[src/rtl/key_debounce.sv]
// Debounced push-button front end: synchroniser, debounce FSM,
// registered level plus press / release / long-press pulses.
//
// Ports:
//   clk         system clock, all flops on rising edge
//   rst_n       asynchronous active-low reset
//   button      raw key input, asynchronous, 1 = pressed
//   key_level   debounced key state
//   key_press   one-cycle pulse on confirmed press
//   key_release one-cycle pulse on confirmed release
//   key_long    one-cycle pulse once per press held past LONG_CNT+1 cycles
module key_debounce #(
   parameter logic [20:0] DEB_CNT  = 21'd1_999_999,
   parameter logic [26:0] LONG_CNT = 27'd99_999_999
) (
   input  logic clk,
   input  logic rst_n,
   input  logic button,
   output logic key_level,
   output logic key_press,
   output logic key_release,
   output logic key_long
);

   typedef enum logic [1:0] {
      IDLE,
      PRESS_CHK,
      PRESSED,
      RELEASE_CHK
   } state_t;

   localparam logic [26:0] DEB_W = 27'(DEB_CNT);

   logic        s1_q, s2_q;
   state_t      state_q, state_d;
   logic [26:0] cnt_q, cnt_d;
   logic        long_done_q, long_done_d;
   logic        level_q, level_d;
   logic        press_q, press_d;
   logic        release_q, release_d;
   logic        long_q, long_d;

   always_ff @(posedge clk or negedge rst_n) begin
      if (!rst_n) begin
         s1_q        <= 1'b0;
         s2_q        <= 1'b0;
         state_q     <= IDLE;
         cnt_q       <= '0;
         long_done_q <= 1'b0;
         level_q     <= 1'b0;
         press_q     <= 1'b0;
         release_q   <= 1'b0;
         long_q      <= 1'b0;
      end else begin
         s1_q        <= button;
         s2_q        <= s1_q;
         state_q     <= state_d;
         cnt_q       <= cnt_d;
         long_done_q <= long_done_d;
         level_q     <= level_d;
         press_q     <= press_d;
         release_q   <= release_d;
         long_q      <= long_d;
      end
   end

   always_comb begin
      state_d     = state_q;
      cnt_d       = cnt_q;
      long_done_d = long_done_q;
      level_d     = level_q;
      press_d     = 1'b0;
      release_d   = 1'b0;
      long_d      = 1'b0;
      case (state_q)
         IDLE: begin
            cnt_d = '0;
            if (s2_q) begin
               state_d = PRESS_CHK;
            end
         end
         PRESS_CHK: begin
            if (!s2_q) begin
               state_d = IDLE;
               cnt_d   = '0;
            end else if (cnt_q == DEB_W) begin
               state_d = PRESSED;
               cnt_d   = '0;
               level_d = 1'b1;
               press_d = 1'b1;
            end else begin
               cnt_d = cnt_q + 27'd1;
            end
         end
         PRESSED: begin
            if (!s2_q) begin
               state_d = RELEASE_CHK;
               cnt_d   = '0;
            end else if (cnt_q < LONG_CNT) begin
               cnt_d = cnt_q + 27'd1;
            end else if (!long_done_q) begin
               // counter saturates; long_done keeps this to one pulse
               long_d      = 1'b1;
               long_done_d = 1'b1;
            end
         end
         RELEASE_CHK: begin
            if (s2_q) begin
               // bounce during release: back to held, long_done kept
               state_d = PRESSED;
               cnt_d   = '0;
            end else if (cnt_q == DEB_W) begin
               state_d     = IDLE;
               cnt_d       = '0;
               level_d     = 1'b0;
               release_d   = 1'b1;
               long_done_d = 1'b0;
            end else begin
               cnt_d = cnt_q + 27'd1;
            end
         end
         default: begin
            state_d = IDLE;
            cnt_d   = '0;
         end
      endcase
   end

   assign key_level   = level_q;
   assign key_press   = press_q;
   assign key_release = release_q;
   assign key_long    = long_q;

endmodule

[config.mk]
export PLATFORM = ihp-sg13g2
export DESIGN_NAME = key_debounce
export DESIGN_NICKNAME = d
export VERILOG_FILES = /design/src/rtl/key_debounce.sv
export SDC_FILE = /design/constraint.sdc
export NUM_CORES = 1
export LEC_CHECK = 0
export BUFFER_PORTS_ARGS = -buffer_cell sg13g2_buf_2
export CAP_MARGIN = 40
export CORE_MARGIN = 25
export CORE_UTILIZATION = 52
export DETAILED_ROUTE_END_ITERATION = 16
export GPL_TIMING_DRIVEN = 0
export MAX_ROUTING_LAYER = Metal4
export PLACE_DENSITY = 0.71
export REMOVE_ABC_BUFFERS = 1
export SYNTH_ARGS = -nofsm -noshare
export SYNTH_HDL_FRONTEND = slang
export SYNTH_SLANG_ARGS = --single-unit
[constraint.sdc]
create_clock -name clk -period 2.31 [get_ports clk]
set_clock_uncertainty 0.15 [all_clocks]
set_input_delay 0.462 -clock clk [delete_from_list [all_inputs] [get_ports clk]]
set_output_delay 0.462 -clock clk [all_outputs]
set_load 0.02 [all_outputs]
# ---- Word level (Yosys, flattened, before mapping)
# Cells that the tools add are included.
dict set report totals {
  reg_bits 36
  output_inout_bits 4
  elab_cells 62
}
dict set report op_classes {
  n_addsub 1
  magnitude_cmp 1
  n_eq_ne 15
  muxes 30
  n_reduce_logical 6
}
# operator count
set op_table {}
lappend op_table {{$mux W27} 5}
lappend op_table {{$pmux W27 S4} 1}
lappend op_table {{$add A27 B1 Y27 const B} 1}
lappend op_table {{$eq A27 B21 Y1 const B} 1}
lappend op_table {{$lt A27 B27 Y1 const B} 1}
lappend op_table {{$ne A2 B2 Y1 const B} 8}
lappend op_table {{$mux W1} 15}
lappend op_table {{$mux W2} 6}
lappend op_table {{$reduce_and A5 Y1} 2}
lappend op_table {{$ne A3 B3 Y1 const B} 3}
lappend op_table {{$pmux W2 S4} 1}
lappend op_table {{$eq A2 B2 Y1 const B} 2}
lappend op_table {{$pmux W1 S2} 2}
lappend op_table {{$reduce_and A4 Y1} 1}
lappend op_table {{$reduce_bool A2 Y1} 2}
lappend op_table {{$eq A2 B1 Y1 const B} 1}
lappend op_table {{$logic_not A2 Y1} 1}

# ---- Depth between registers and ports, before layout
# Gate-level depths: netlist (run 1).
dict set report depth {
  ltp_word 4
  ltp_mapped 9
  depth_no_buf 6
}

# ---- Least setup slack after synthesis (run 1)
# OpenSTA, ideal clock, no wires.
dict set report synth_path {
  path_type {flip-flop to flip-flop}
  from {register s2_q}
  to {register cnt_q[25]}
  arrival_ps 1134
  t_required_ps 2038
  setup_slack_ps 904
  stages_incl_launch_ff 9
  path_buffers 2
  period_less_slack_ps 1406
  path_cell_list {dfrbpq_1 > nand3b_1 > or4_1 > a221oi_1 > buf_4 > buf_8 > nor4_1 > xnor2_1 > nor2_1}
}
dict set report synth_between {
  elab_chain_len 2
}
# item line
set synth_rtl {}
lappend synth_rtl {{start, declared} 34} ;# logic s1_q, s2_q;
lappend synth_rtl {{start signal, assigned} 56} ;# s2_q <= s1_q;
lappend synth_rtl {{$mux W27, on equally long branches} {108, 83, 96}}
lappend synth_rtl {{$pmux W27 S4} 75} ;# case (state_q)
lappend synth_rtl {{end signal, assigned} 58} ;# cnt_q <= cnt_d;
lappend synth_rtl {{end, declared} 36} ;# logic [26:0] cnt_q, cnt_d;
# Several ways; a longest one is shown, not always the timed one.
# A chain may end at the register's enable or synchronous reset.

# ---- Worst setup path after layout (run 1)
dict set report layout_path {
  from {register state_q[1]}
  to {register cnt_q[16]}
}
dict set report layout_between {
  elab_chain_len 2
}
# item line
set layout_rtl {}
lappend layout_rtl {{start, declared} 35} ;# state_t state_q, state_d;
lappend layout_rtl {{start signal, assigned} 57} ;# state_q <= state_d;
lappend layout_rtl {{$eq A2 B2 Y1, or another cell as far along} 75}
lappend layout_rtl {{$pmux W27 S4 or $ne A3 B3 Y1 (tied branches)} n/a}
# Several ways; a longest one is shown, not always the timed one.

==> PnR_summary.wiki, run 1 <==
{| class="wikitable"
! Metric !! Value
|-
| Status || finished clean
|-
| Congestion Overflow GR || 0
|-
| Post-route fraction of the period consumed by the critical path || 79.0%
|-
| Layout cell share with drive strength beyond 1 || 10.4%
|-
| Antenna-violating nets left || 0
|-
| Crit Path Max Fanout || 8
|-
| Number of buffers created by CTS || 9
|-
| Antenna violations before repair || 0
|-
| Worst r2r path cells || 7
|-
| Max capacitance violation total || 0
|-
| Number of placed instances with taps included || 218
|-
| Relative slew margins || 87.4%
|-
| Routability Congestion || 0.594
|-
| Share of the yosys chip area belonging to registers || 49.4%
|-
| Chip width || 133 µm
|-
| DR pass1 iterations || 4
|-
| Overall Power || 1.16 mW
|-
| Initial DRC count || 129
|-
| Number of stages on the worst hold path || 0
|-
| Mean instance size in the synthesized netlist || 17.4 µm²
|-
| Placeable core region || 0.00652 mm²
|-
| Sum of routed wire length over all layers || 5500 µm
|-
| Die Area || 0.0177 mm²
|-
| Number of tapcells || 0
|-
| CTS tree || done
|-
| Final hold violations || 0
|-
| Final Net Count || 232
|-
| Endpoint of the worst hold-timing path || s2_q$_DFF_PN0_
|-
| Maximum number of pins on one net before global-route repair || 9
|-
| Post-layout min period || 1.83 ns
|-
| Initial core utilization || 54.8%
|-
| Placement Rows || 21
|-
| Required time at the endpoint of the critical path || 2.27 ns
|-
| All-Layer GR Usage || 6.38%
|-
| Critical register-to-register path endpoint || cnt_q[16]$_DFFE_PN0P_
|-
| Tightest Pin Transition || 0.316 ns
|-
| Number of clock sinks seen by CTS || 36
|-
| Post-route DRC || 0
|-
| Number of max-fanout violations in the final report || 0
|-
| Setup repair bufs after CTS || 0
|-
| Synth unique cells || 27
|-
| Count of vias placed by the detailed router || 1493
|-
| Hpwl dp || 4170 µm
|-
| Die Span Y || 133 µm
|-
| Min-delay src || s1_q$_DFF_PN0_
|-
| H-tree level count || 3
|-
| Metal4 WL || 191 µm
|-
| Worst min-delay path class || register to register
|-
| Clock Path Buffers || 2
|-
| First-pass GRT wire length || 9080 µm
|-
| Clock root buffer master || sg13g2_buf_4
|-
| Resized Gates After CTS || 0
|-
| Fin. max-slew vios || 0
|-
| Nature of the critical path endpoint || register
|-
| WL Metal3 || 2350 µm
|-
| Finish-stage setup viols || 0
|-
| Area added between synthesis and finish || 5.54%
|-
| Avg WL per Cell || 23.8 µm
|-
| Netlist Area Pre-Place || 0.00357 mm²
|-
| Maximum resistive drop on vdd || 1340 µV
|-
| Worst reg2reg path startpoint || state_q[1]$_DFFE_PN0P_
|-
| Metal2 wire length || 2960 µm
|-
| Register clock-pin slew on the reported worst setup and hold paths || 0.04 ns
|-
| Top routing layer in use || Metal4
|-
| Worst-skew pair later-pin latency || 0.23 ns
|-
| IO Port Bufs || 6
|-
| Critical path type || register to register
|-
| Setup repair after global routing missed its margin || false
|-
| Via count of the first global-routing pass || 1471
|-
| # IOs || 7
|-
| Total of flip-flops plus latches after synthesis || 36
|-
| Number of fill cells in the layout || 364
|-
| Vias per inst || 6.46
|-
| Power density cells || 308 mW/mm²
|-
| Hold buffers post-CTS || 0
|-
| Total leakage power || 182 nW
|-
| CP arrival || 1.78 ns
|-
| Non-filler instance count after layout || 231
|-
| Reg2reg setup slack || 0.48 ns
|-
| Cell count after synthesis || 205
|-
| Synth warnings || 1
|-
| Highest attainable clock frequency || 548 MHz
|-
| Number of inserted diodes || 0
|-
| Kind of start point of the critical path || register
|}
where the power goes:
group,internal (mW),switching [mW],total (mW)
registers,0.843,0.00274,0.846
clock network,0.148,0.146,0.293
logic,0.00655,0.0157,0.0223
registers in the layout (all words and copies together) (netlist names):
| register | cells |
|---|---|
| s2_q | 1 |
| state_q | 2 |
| key_press | 1 |
| cnt_q | 27 |
| s1_q | 1 |
| long_done_q | 1 |
| key_release | 1 |
| key_long | 1 |
| key_level | 1 |
logic make-up (layout without fill, tap and decap cells):
family                    after synthesis  count (layout)  share of synthesized area [%]
and+or+nand+nor                       112             112                           31.6
DFF                                    36              36                           49.4
xor gates and xnor gates               26              26                           10.6
buffers and inverters                  22              48                           5.54
AOI/OAI and AO/OA                       8               8                           2.44
muxes                                   1               1                          0.508
critical path, cell delays in order (launching register included):
cell,delay [ns]
sg13g2_dfrbpq_1,0.26
sg13g2_nand3b_1,0.25
sg13g2_nor3_1,0.32
sg13g2_buf_1,0.24
sg13g2_buf_1,0.23
sg13g2_nor4_1,0.11
sg13g2_xnor2_1,0.11
sg13g2_nor2_1,0.05
layout by cell type (no fill, tap or decap):
cell / synthesis / final
sg13g2_nand3b_1: 3 / 3
sg13g2_buf_2: 3 / 6
sg13g2_nor4_2: 9 / 9
sg13g2_nor2_1: 31 / 31
sg13g2_nor3_1: 11 / 11
sg13g2_dfrbpq_1: 36 / 36
sg13g2_and3_1: 1 / 1
sg13g2_a22oi_1: 2 / 2
sg13g2_nand2b_1: 2 / 2
sg13g2_o21ai_1: 4 / 4
sg13g2_nand4_1: 8 / 8
sg13g2_nor4_1: 11 / 11
sg13g2_or4_1: 3 / 3
sg13g2_buf_4: 3 / 9
sg13g2_nand2_1: 12 / 12
sg13g2_xnor2_1: 25 / 25
sg13g2_and4_1: 2 / 2
sg13g2_or2_1: 4 / 4
sg13g2_buf_1: 2 / 17
sg13g2_nand3_1: 7 / 7
sg13g2_xor2_1: 1 / 1
sg13g2_nor2b_1: 2 / 2
sg13g2_a221oi_1: 2 / 2
sg13g2_inv_1: 12 / 16
sg13g2_mux2_1: 1 / 1
sg13g2_and2_1: 6 / 6
layout make-up:
class / count / area, µm² / share of cell area (%)
clock buffers: 9 / 131 / 3.46
inverters: 12 / 65.3 / 1.73
clock inverters: 4 / 21.8 / 0.577
flip-flops and latches: 36 / 1760 / 46.8
multi-input cells: 147 / 1610 / 42.7
repair buffers: 23 / 178 / 4.72
worst max path at each step:
stage                           startpoint  slack (ns)                 endpoint
detailed placement  state_q[1]$_DFFE_PN0P_        0.50    cnt_q[16]$_DFFE_PN0P_
floorplan             cnt_q[4]$_DFFE_PN0P_        0.07    cnt_q[19]$_DFFE_PN0P_
CTS                 state_q[1]$_DFFE_PN0P_        0.48    cnt_q[16]$_DFFE_PN0P_
finish              state_q[1]$_DFFE_PN0P_        0.48    cnt_q[16]$_DFFE_PN0P_
global route        state_q[1]$_DFFE_PN0P_        0.34    cnt_q[19]$_DFFE_PN0P_
global placement      cnt_q[3]$_DFFE_PN0P_       -0.46  long_done_q$_DFFE_PN0P_
synthesized netlist by cell type (all sizes together):
cell type	instances	area share [%]
nand3b	3	1.1
o21ai	4	1.0
and4	2	0.81
inv	12	1.8
mux2	1	0.51
xnor2	25	10
nand2	12	2.4
or4	3	1.2
nor4	20	8.8
or2	4	1.0
nor2	31	6.3
nand3	7	1.8
and2	6	1.5
a221oi	2	0.81
xor2	1	0.41
dfrbpq	36	49
a22oi	2	0.61
and3	1	0.36
nand4	8	2.4
nor2b	2	0.51
nor3	11	2.8
nand2b	2	0.51
buf	10	3.7
metal layers:
layer / track usage, % / vias to the layer above
Metal2: 12.4 / 667
Metal3: 6.68 / 38
Metal1: - / 788
Metal5: - / -
Metal4: 0 / 0
metrics by stage:
step,worst slack (ns),area [µm²],hold slack [ns],setup TNS [ns],utilization (%)
floorplan,0.0685,3440,0.0336,0,-
global placement,-0.459,3490,0.0344,-8.78,53.6
detailed placement,0.498,3620,0.0359,0,55.5
CTS,0.482,3770,0.0485,0,57.9
global route,0.338,3770,0.0665,0,57.9
finish,0.485,3770,0.0482,0,57.9
Note: power is estimated with default switching activity, not from simulation.
==> run 2: changes to the inputs <==
Settings changed: PLACE_DENSITY 0.71 to 0.74.
Clock period 2.31 ns to 1.5 ns, I/O delays scaled along.
==> PnR_summary.wiki, run 2 (synthesis results as in run 1) <==
{| class="wikitable"
! Metric !! Value
|-
| Clock Path Buffers || 2 (unchanged)
|-
| Leading cell types in the layout, fill and taps excluded || sg13g2_buf_1, sg13g2_nor2_1, sg13g2_xnor2_1 (was sg13g2_dfrbpq_1, sg13g2_nor2_1, sg13g2_xnor2_1)
|-
| Fin. max-slew vios || 0 (unchanged)
|-
| Maximum number of pins on one net before global-route repair || 9 (unchanged)
|-
| Post-route standard cell area excluding fillers || 0.00424 mm² (was 0.00377 mm²)
|-
| Count of vias placed by the detailed router || 1692 (was 1493)
|-
| DR pass1 iterations || 4 (unchanged)
|-
| Reg2reg setup slack || -0.06 ns (was 0.48 ns)
|-
| Standard cell with the maximum stage delay on the critical path || sg13g2_or4_1 (was sg13g2_nor3_1)
|-
| Slowest stage delay, CP || 0.22 ns (was 0.32 ns)
|-
| Die Span Y || 133 µm (unchanged)
|-
| Metal2 wire length || 3510 µm (was 2960 µm)
|-
| Required time at the endpoint of the critical path || 1.46 ns (was 2.27 ns)
|-
| Nature of the critical path endpoint || register (unchanged)
|-
| H-tree level count || 3 (unchanged)
|-
| Hpwl dp || 4060 µm (was 4170 µm)
|-
| Placement Rows || 21 (unchanged)
|-
| Cell breakdown of the critical path || or4_1 > nor4_2 > a221oi_1 > buf_2 > buf_8 > buf_1 > nor4_1 > xnor2_1 > nor2_1 (was nand3b_1 > nor3_1 > buf_1 > buf_1 > nor4_1 > xnor2_1 > nor2_1)
|-
| Via count of the first global-routing pass || 1619 (was 1471)
|-
| Number of stages on the worst hold path || 0 (unchanged)
|-
| Sum of routed wire length over all layers || 6270 µm (was 5500 µm)
|-
| IO Port Bufs || 6 (unchanged)
|-
| Post-layout min period || 1.56 ns (was 1.83 ns)
|-
| Number of max-fanout violations in the final report || 0 (unchanged)
|-
| Violations in the final reports || setup timing
|-
| Maximum resistive drop on vdd || 3540 µV (was 1340 µV)
|-
| Number of clock sinks seen by CTS || 36 (unchanged)
|-
| Congestion Overflow GR || 0 (unchanged)
|-
| Relative slew margins || 90.9% (was 87.4%)
|-
| Max FFs per register || 27 (unchanged)
|-
| Final Util || 65.1% (was 57.9%)
|-
| Total leakage power || 163 nW (was 182 nW)
|-
| Number of tapcells || 0 (unchanged)
|-
| Setup WS pre-CTS || -0.284 ns (was 0.498 ns)
|-
| Kind of start point of the critical path || register (unchanged)
|-
| Antenna violations before repair || 0 (unchanged)
|-
| CP arrival || 1.51 ns (was 1.78 ns)
|-
| Post-route DRC || 0 (unchanged)
|-
| Largest reg by FF count || cnt_q (unchanged)
|-
| Avg WL per Cell || 23.2 µm (was 23.8 µm)
|-
| Power density cells || 422 mW/mm² (was 308 mW/mm²)
|-
| Antenna-violating nets left || 0 (unchanged)
|-
| All-Layer GR Usage || 6.93% (was 6.38%)
|-
| Area taken by multi-input logic gates || 0.00168 mm² (was 0.00161 mm²)
|-
| Register clock-pin slew on the reported worst setup and hold paths || 0.04 ns (about the same)
|-
| Critical register-to-register path endpoint || cnt_q[11]$_DFFE_PN0P_ (was cnt_q[16]$_DFFE_PN0P_)
|-
| Cell family with the largest share of critical-path delay || simple AND/OR/NAND/NOR gates (unchanged)
|-
| Crit Path Max Fanout || 7 (was 8)
|-
| Buffers plus inverters on the worst setup path || 3 (was 2)
|-
| Fin worst setup slack || -0.0569 ns (was 0.485 ns)
|-
| Total negative setup slack || -0.218 ns (was 0 ns)
|-
| Number of buffers created by CTS || 9 (unchanged)
|-
| Finish-stage setup viols || 9 (was 0)
|-
| Vias per inst || 6.27 (was 6.46)
|-
| CTS tree || done (unchanged)
|-
| Number of fill cells in the layout || 322 (was 364)
|-
| Worst min-delay path class || register to register (unchanged)
|-
| Clock root buffer master || sg13g2_buf_4 (unchanged)
|-
| Worst r2r path cells || 9 (was 7)
|-
| WL Metal3 || 2480 µm (was 2350 µm)
|-
| Placeable core region || 0.00652 mm² (unchanged)
|-
| Number of inserted diodes || 0 (unchanged)
|-
| Initial core utilization || 54.8% (unchanged)
|-
| Layout cell share with drive strength beyond 1 || 22.6% (was 10.4%)
|-
| Worst reg2reg path startpoint || cnt_q[11]$_DFFE_PN0P_ (was state_q[1]$_DFFE_PN0P_)
|-
| Worst-skew pair later-pin latency || 0.22 ns (was 0.23 ns)
|-
| Setup repair after global routing missed its margin || true (was false)
|-
| Endpoint of the worst hold-timing path || s2_q$_DFF_PN0_ (unchanged)
|-
| Final hold violations || 0 (unchanged)
|-
| Max capacitance violation total || 0 (unchanged)
|-
| Critical path type || register to register (unchanged)
|-
| Status || complete, but fails checks (was finished clean)
|-
| Chip width || 133 µm (unchanged)
|-
| # IOs || 7 (unchanged)
|-
| Metal4 WL || 283 µm (was 191 µm)
|-
| Final Net Count || 271 (was 232)
|-
| Hold WS || 0.0452 ns (was 0.0482 ns)
|-
| Tightest Pin Transition || 0.229 ns (was 0.316 ns)
|-
| Post-route fraction of the period consumed by the critical path || 104% (was 79.0%)
|-
| First-pass GRT wire length || 9930 µm (was 9080 µm)
|-
| Min-delay src || s1_q$_DFF_PN0_ (unchanged)
|-
| Highest attainable clock frequency || 642 MHz (was 548 MHz)
|-
| Register Area || 0.00179 mm² (was 0.00176 mm²)
|-
| Area added between synthesis and finish || 18.7% (was 5.54%)
|-
| Die Area || 0.0177 mm² (unchanged)
|-
| Most common cell after layout, fill and taps aside || sg13g2_buf_1 (was sg13g2_dfrbpq_1)
|-
| Largest registers || cnt_q (27), state_q (2) (unchanged)
|-
| Placement Cell Area || 0.00361 mm² (was 0.00362 mm²)
|-
| Routability Congestion || 0.605 (was 0.594)
|-
| Initial DRC count || 150 (was 129)
|}
[run 2: changes by cell type in the layout (fill, tap and decap cells not counted), moves of 4 or more]
cell	previous run	this run
sg13g2_dfrbpq_2	0	14
sg13g2_buf_4	9	13
sg13g2_buf_1	17	43
sg13g2_dfrbpq_1	36	22
sg13g2_buf_2	6	11
[run 2: how the worst max path moves through the flow]
stage,cells after the start,startpoint,end
floorplan,6,cnt_q[4]$_DFFE_PN0P_,cnt_q[19]$_DFFE_PN0P_
global placement,5,cnt_q[3]$_DFFE_PN0P_,long_done_q$_DFFE_PN0P_
detailed placement,7,state_q[1]$_DFFE_PN0P_,cnt_q[16]$_DFFE_PN0P_
CTS,8,cnt_q[5]$_DFFE_PN0P_,key_level$_DFFE_PN0P_
global route,8,cnt_q[7]$_DFFE_PN0P_,cnt_q[7]$_DFFE_PN0P_
finish,9,cnt_q[11]$_DFFE_PN0P_,cnt_q[11]$_DFFE_PN0P_
[run 2: report_power, final]
group	switching, mW	internal, mW
logic	0.0252	0.0127
clock network	0.218	0.227
registers	0.00403	1.30
[run 2: layout make-up]
class	count	share of cell area [%]
sequential	36	42.2
multi-input combinational	147	39.6
clock inverter	4	0.513
timing repair buffer	62	13.1
inverter	12	1.54
clock buffer	9	3.08
[run 2: routing by layer]
layer / GRT usage (%) / part of all wire, % / vias up
Metal1: - / - / 869
Metal2: 13.7 / 56 / 762
Metal3: 6.94 / 39 / 61
Metal4: 0.131 / 4.5 / 0
Metal5: - / 0 / -
[run 2: timing repair]
| action | 4_1_cts | 5_1_grt |
|---|---|---|
| pin swaps | 10 | 20 |
| hold buffers | 1 | 0 |
| setup buffers | 18 | 24 |
| gates resized for setup | 29 | 12 |
| endpoints found under the hold margin | 1 | 0 |
| gates cloned | 0 | 0 |
| endpoints found under the setup margin | 31 | 34 |
[run 2: per-stage QoR]
stage	std cells	total power, mW
2_1_floorplan	195	1.33
3_3_place_gp	201	1.35
3_5_place_dp	217	1.35
4_1_cts	248	1.80
5_1_grt	270	1.85
6_report	270	1.79
==> run 3: changes to the inputs <==
Settings changed: CORE_UTILIZATION 52 to 55, PLACE_DENSITY 0.74 to 0.77, SETUP_SLACK_MARGIN from default to 0.1.
==> PnR_summary.wiki, run 3 (synthesis results as in run 1) <==
{| class="wikitable"
! Metric !! Value
|-
| Status || complete, but fails checks (unchanged)
|-
| Violations in the final reports || setup timing (unchanged)
|-
| Share of total power in combinational logic || 2.1% (about the same)
|-
| Total negative setup slack || -0.372 ns (was -0.218 ns)
|-
| Number of stages on the worst hold path || 0 (unchanged)
|-
| Relative slew margins || 90.6% (was 90.9%)
|-
| Metal4 WL || 441 µm (was 283 µm)
|-
| Avg WL per Cell || 25.5 µm (was 23.2 µm)
|-
| Net switching fraction of the power || 13.9% (was 13.8%)
|-
| Endpoint of the worst hold-timing path || s2_q$_DFF_PN0_ (unchanged)
|-
| Nature of the critical path endpoint || register (unchanged)
|-
| Max capacitance violation total || 0 (unchanged)
|-
| Number of inserted diodes || 0 (unchanged)
|-
| Non-filler instance count after layout || 253 (was 270)
|-
| Clock root buffer master || sg13g2_buf_4 (unchanged)
|-
| Routability Congestion || 0.563 (was 0.605)
|-
| Maximum resistive drop on vdd || 4430 µV (was 3540 µV)
|-
| Congestion Overflow GR || 0 (unchanged)
|-
| Min-delay src || s1_q$_DFF_PN0_ (unchanged)
|-
| Hold WS || 0.0485 ns (was 0.0452 ns)
|-
| CTS tree || done (unchanged)
|-
| Antenna-violating nets left || 0 (unchanged)
|-
| Internal cell power || 1.54 mW (about the same)
|-
| First-pass GRT wire length || 9910 µm (was 9930 µm)
|-
| Layout cell share with drive strength beyond 1 || 28.9% (was 22.6%)
|-
| WL Metal3 || 2650 µm (was 2480 µm)
|-
| Post-layout min period || 1.59 ns (was 1.56 ns)
|-
| # IOs || 7 (unchanged)
|-
| Finish-stage setup viols || 12 (was 9)
|-
| Placement Cell Area || 0.00361 mm² (unchanged)
|-
| Top routing layer in use || Metal4 (unchanged)
|-
| Leading cell types in the layout, fill and taps excluded || sg13g2_nor2_1, sg13g2_xnor2_1, sg13g2_buf_1 (was sg13g2_buf_1, sg13g2_nor2_1, sg13g2_xnor2_1)
|-
| Chip width || 131 µm (was 133 µm)
|-
| Die Area || 0.0171 mm² (was 0.0177 mm²)
|-
| Number of placed instances with taps included || 217 (unchanged)
|-
| Number of buffers created by CTS || 9 (unchanged)
|-
| Setup repair after global routing missed its margin || true (unchanged)
|-
| Reg2reg setup slack || -0.09 ns (was -0.06 ns)
|-
| Vias per inst || 6.58 (was 6.27)
|-
| Highest attainable clock frequency || 629 MHz (was 642 MHz)
|-
| Largest registers || cnt_q (27), state_q (2) (unchanged)
|-
| Post-route standard cell area excluding fillers || 0.00424 mm² (about the same)
|-
| Initial core utilization || 59.3% (was 54.8%)
|-
| Final hold violations || 0 (unchanged)
|-
| Area added between synthesis and finish || 18.6% (was 18.7%)
|-
| Die Span Y || 131 µm (was 133 µm)
|-
| Critical register-to-register path endpoint || cnt_q[25]$_DFFE_PN0P_ (was cnt_q[11]$_DFFE_PN0P_)
|-
| Max FFs per register || 27 (unchanged)
|-
| Clock network fraction of design power || 25.0% (was 24.9%)
|-
| Sum of routed wire length over all layers || 6440 µm (was 6270 µm)
|-
| Number of tapcells || 0 (unchanged)
|-
| Relative contribution of sequential cells to total power || 73.0% (about the same)
|-
| Critical path type || register to register (unchanged)
|-
| IO Port Bufs || 6 (unchanged)
|-
| Post-route DRC || 0 (unchanged)
|-
| Maximum number of pins on one net before global-route repair || 9 (unchanged)
|-
| Hpwl dp || 4140 µm (was 4060 µm)
|-
| Number of clock sinks seen by CTS || 36 (unchanged)
|-
| Via count of the first global-routing pass || 1579 (was 1619)
|-
| Clock Path Buffers || 2 (unchanged)
|-
| All-Layer GR Usage || 7.02% (was 6.93%)
|-
| Total leakage power || 139 nW (was 163 nW)
|-
| Register clock-pin slew on the reported worst setup and hold paths || 0.04 ns (about the same)
|-
| Post-route fraction of the period consumed by the critical path || 106% (was 104%)
|-
| Count of vias placed by the detailed router || 1666 (was 1692)
|-
| Crit Path Max Fanout || 3 (was 7)
|-
| Most common cell after layout, fill and taps aside || sg13g2_nor2_1 (was sg13g2_buf_1)
|-
| Reported net switching power || 0.249 mW (was 0.247 mW)
|-
| H-tree level count || 3 (unchanged)
|-
| Metal2 wire length || 3350 µm (was 3510 µm)
|-
| Placeable core region || 0.00602 mm² (was 0.00652 mm²)
|-
| Required time at the endpoint of the critical path || 1.44 ns (was 1.46 ns)
|-
| Kind of start point of the critical path || register (unchanged)
|-
| Final Net Count || 254 (was 271)
|-
| Largest reg by FF count || cnt_q (unchanged)
|-
| Worst reg2reg path startpoint || cnt_q[7]$_DFFE_PN0P_ (was cnt_q[11]$_DFFE_PN0P_)
|-
| Placement Rows || 20 (was 21)
|-
| Antenna violations before repair || 0 (unchanged)
|-
| Tightest Pin Transition || 0.236 ns (was 0.229 ns)
|-
| Worst min-delay path class || register to register (unchanged)
|-
| Number of max-fanout violations in the final report || 0 (unchanged)
|-
| Fin worst setup slack || -0.0903 ns (was -0.0569 ns)
|-
| CP arrival || 1.53 ns (was 1.51 ns)
|-
| Initial DRC count || 71 (was 150)
|-
| Worst r2r path cells || 9 (unchanged)
|-
| DR pass1 iterations || 4 (unchanged)
|-
| Worst-skew pair later-pin latency || 0.22 ns (about the same)
|-
| Fin. max-slew vios || 0 (unchanged)
|-
| Power density cells || 423 mW/mm² (was 422 mW/mm²)
|}
## run 3: how the worst max path moves through the flow
stage / start / to / slack (ns) / cells after the start
finish: cnt_q[7]$_DFFE_PN0P_ / cnt_q[25]$_DFFE_PN0P_ / -0.09 / 9
global placement: cnt_q[3]$_DFFE_PN0P_ / cnt_q[0]$_DFFE_PN0P_ / -1.26 / 5
detailed placement: state_q[1]$_DFFE_PN0P_ / cnt_q[16]$_DFFE_PN0P_ / -0.36 / 7
CTS: cnt_q[7]$_DFFE_PN0P_ / cnt_q[19]$_DFFE_PN0P_ / 0.001 / 8
floorplan: cnt_q[4]$_DFFE_PN0P_ / cnt_q[19]$_DFFE_PN0P_ / -0.74 / 6
global route: cnt_q[7]$_DFFE_PN0P_ / cnt_q[25]$_DFFE_PN0P_ / -0.19 / 9
## run 3: cell type report
type | count | area, µm²
multi-input combinational | 147 | 1750
fill | 255 | 1790
sequential | 36 | 1790
timing repair buffer | 45 | 479
clock buffer | 9 | 131
clock inverter | 4 | 21.8
inverter | 12 | 65.3
## run 3: layer usage
layer	up-vias	global-route usage, %
Metal1	831	-
Metal2	758	13.2
Metal3	77	7.63
Metal4	0	0.0263
Metal5	-	-
## run 3: critical path, cell delays in order, from the launching register on
cell and delay, ns:
sg13g2_dfrbpq_2 0.21, sg13g2_nand4_1 0.18, sg13g2_or2_2 0.19, sg13g2_a221oi_1 0.14
sg13g2_buf_2 0.16, sg13g2_buf_8 0.10, sg13g2_buf_2 0.09, sg13g2_nor4_2 0.04
sg13g2_xnor2_1 0.10, sg13g2_nor2_1 0.08
## run 3: what timing repair did
| item | CTS | global route |
|---|---|---|
| hold buffers | 0 | 1 |
| endpoints found under the hold margin | 0 | 1 |
| setup buffers | 15 | 7 |
| pin swaps | 24 | 27 |
| setup endpoints to repair | 34 | 34 |
| resized for setup | 38 | 16 |
## run 3: per-stage QoR
step                      total power, mW  utilization, %  setup WS [ns]
after floorplan                      1.33               -         -0.742
after global placement               1.35            58.0          -1.26
after detailed placement             1.35            59.9         -0.357
after CTS                            1.80            67.6        0.00147
after global routing                 1.85            70.4         -0.186
final                                1.79            70.4        -0.0903
## run 3: power groups by stage
stage | Combinational, mW | Sequential, mW | Clock (mW)
after detailed placement | 0.0341 | 1.32 | 0
after CTS | 0.0354 | 1.31 | 0.461
after floorplan | 0.0115 | 1.32 | 0
final | 0.0372 | 1.31 | 0.447
after global placement | 0.0270 | 1.32 | 0
after global routing | 0.0412 | 1.31 | 0.507
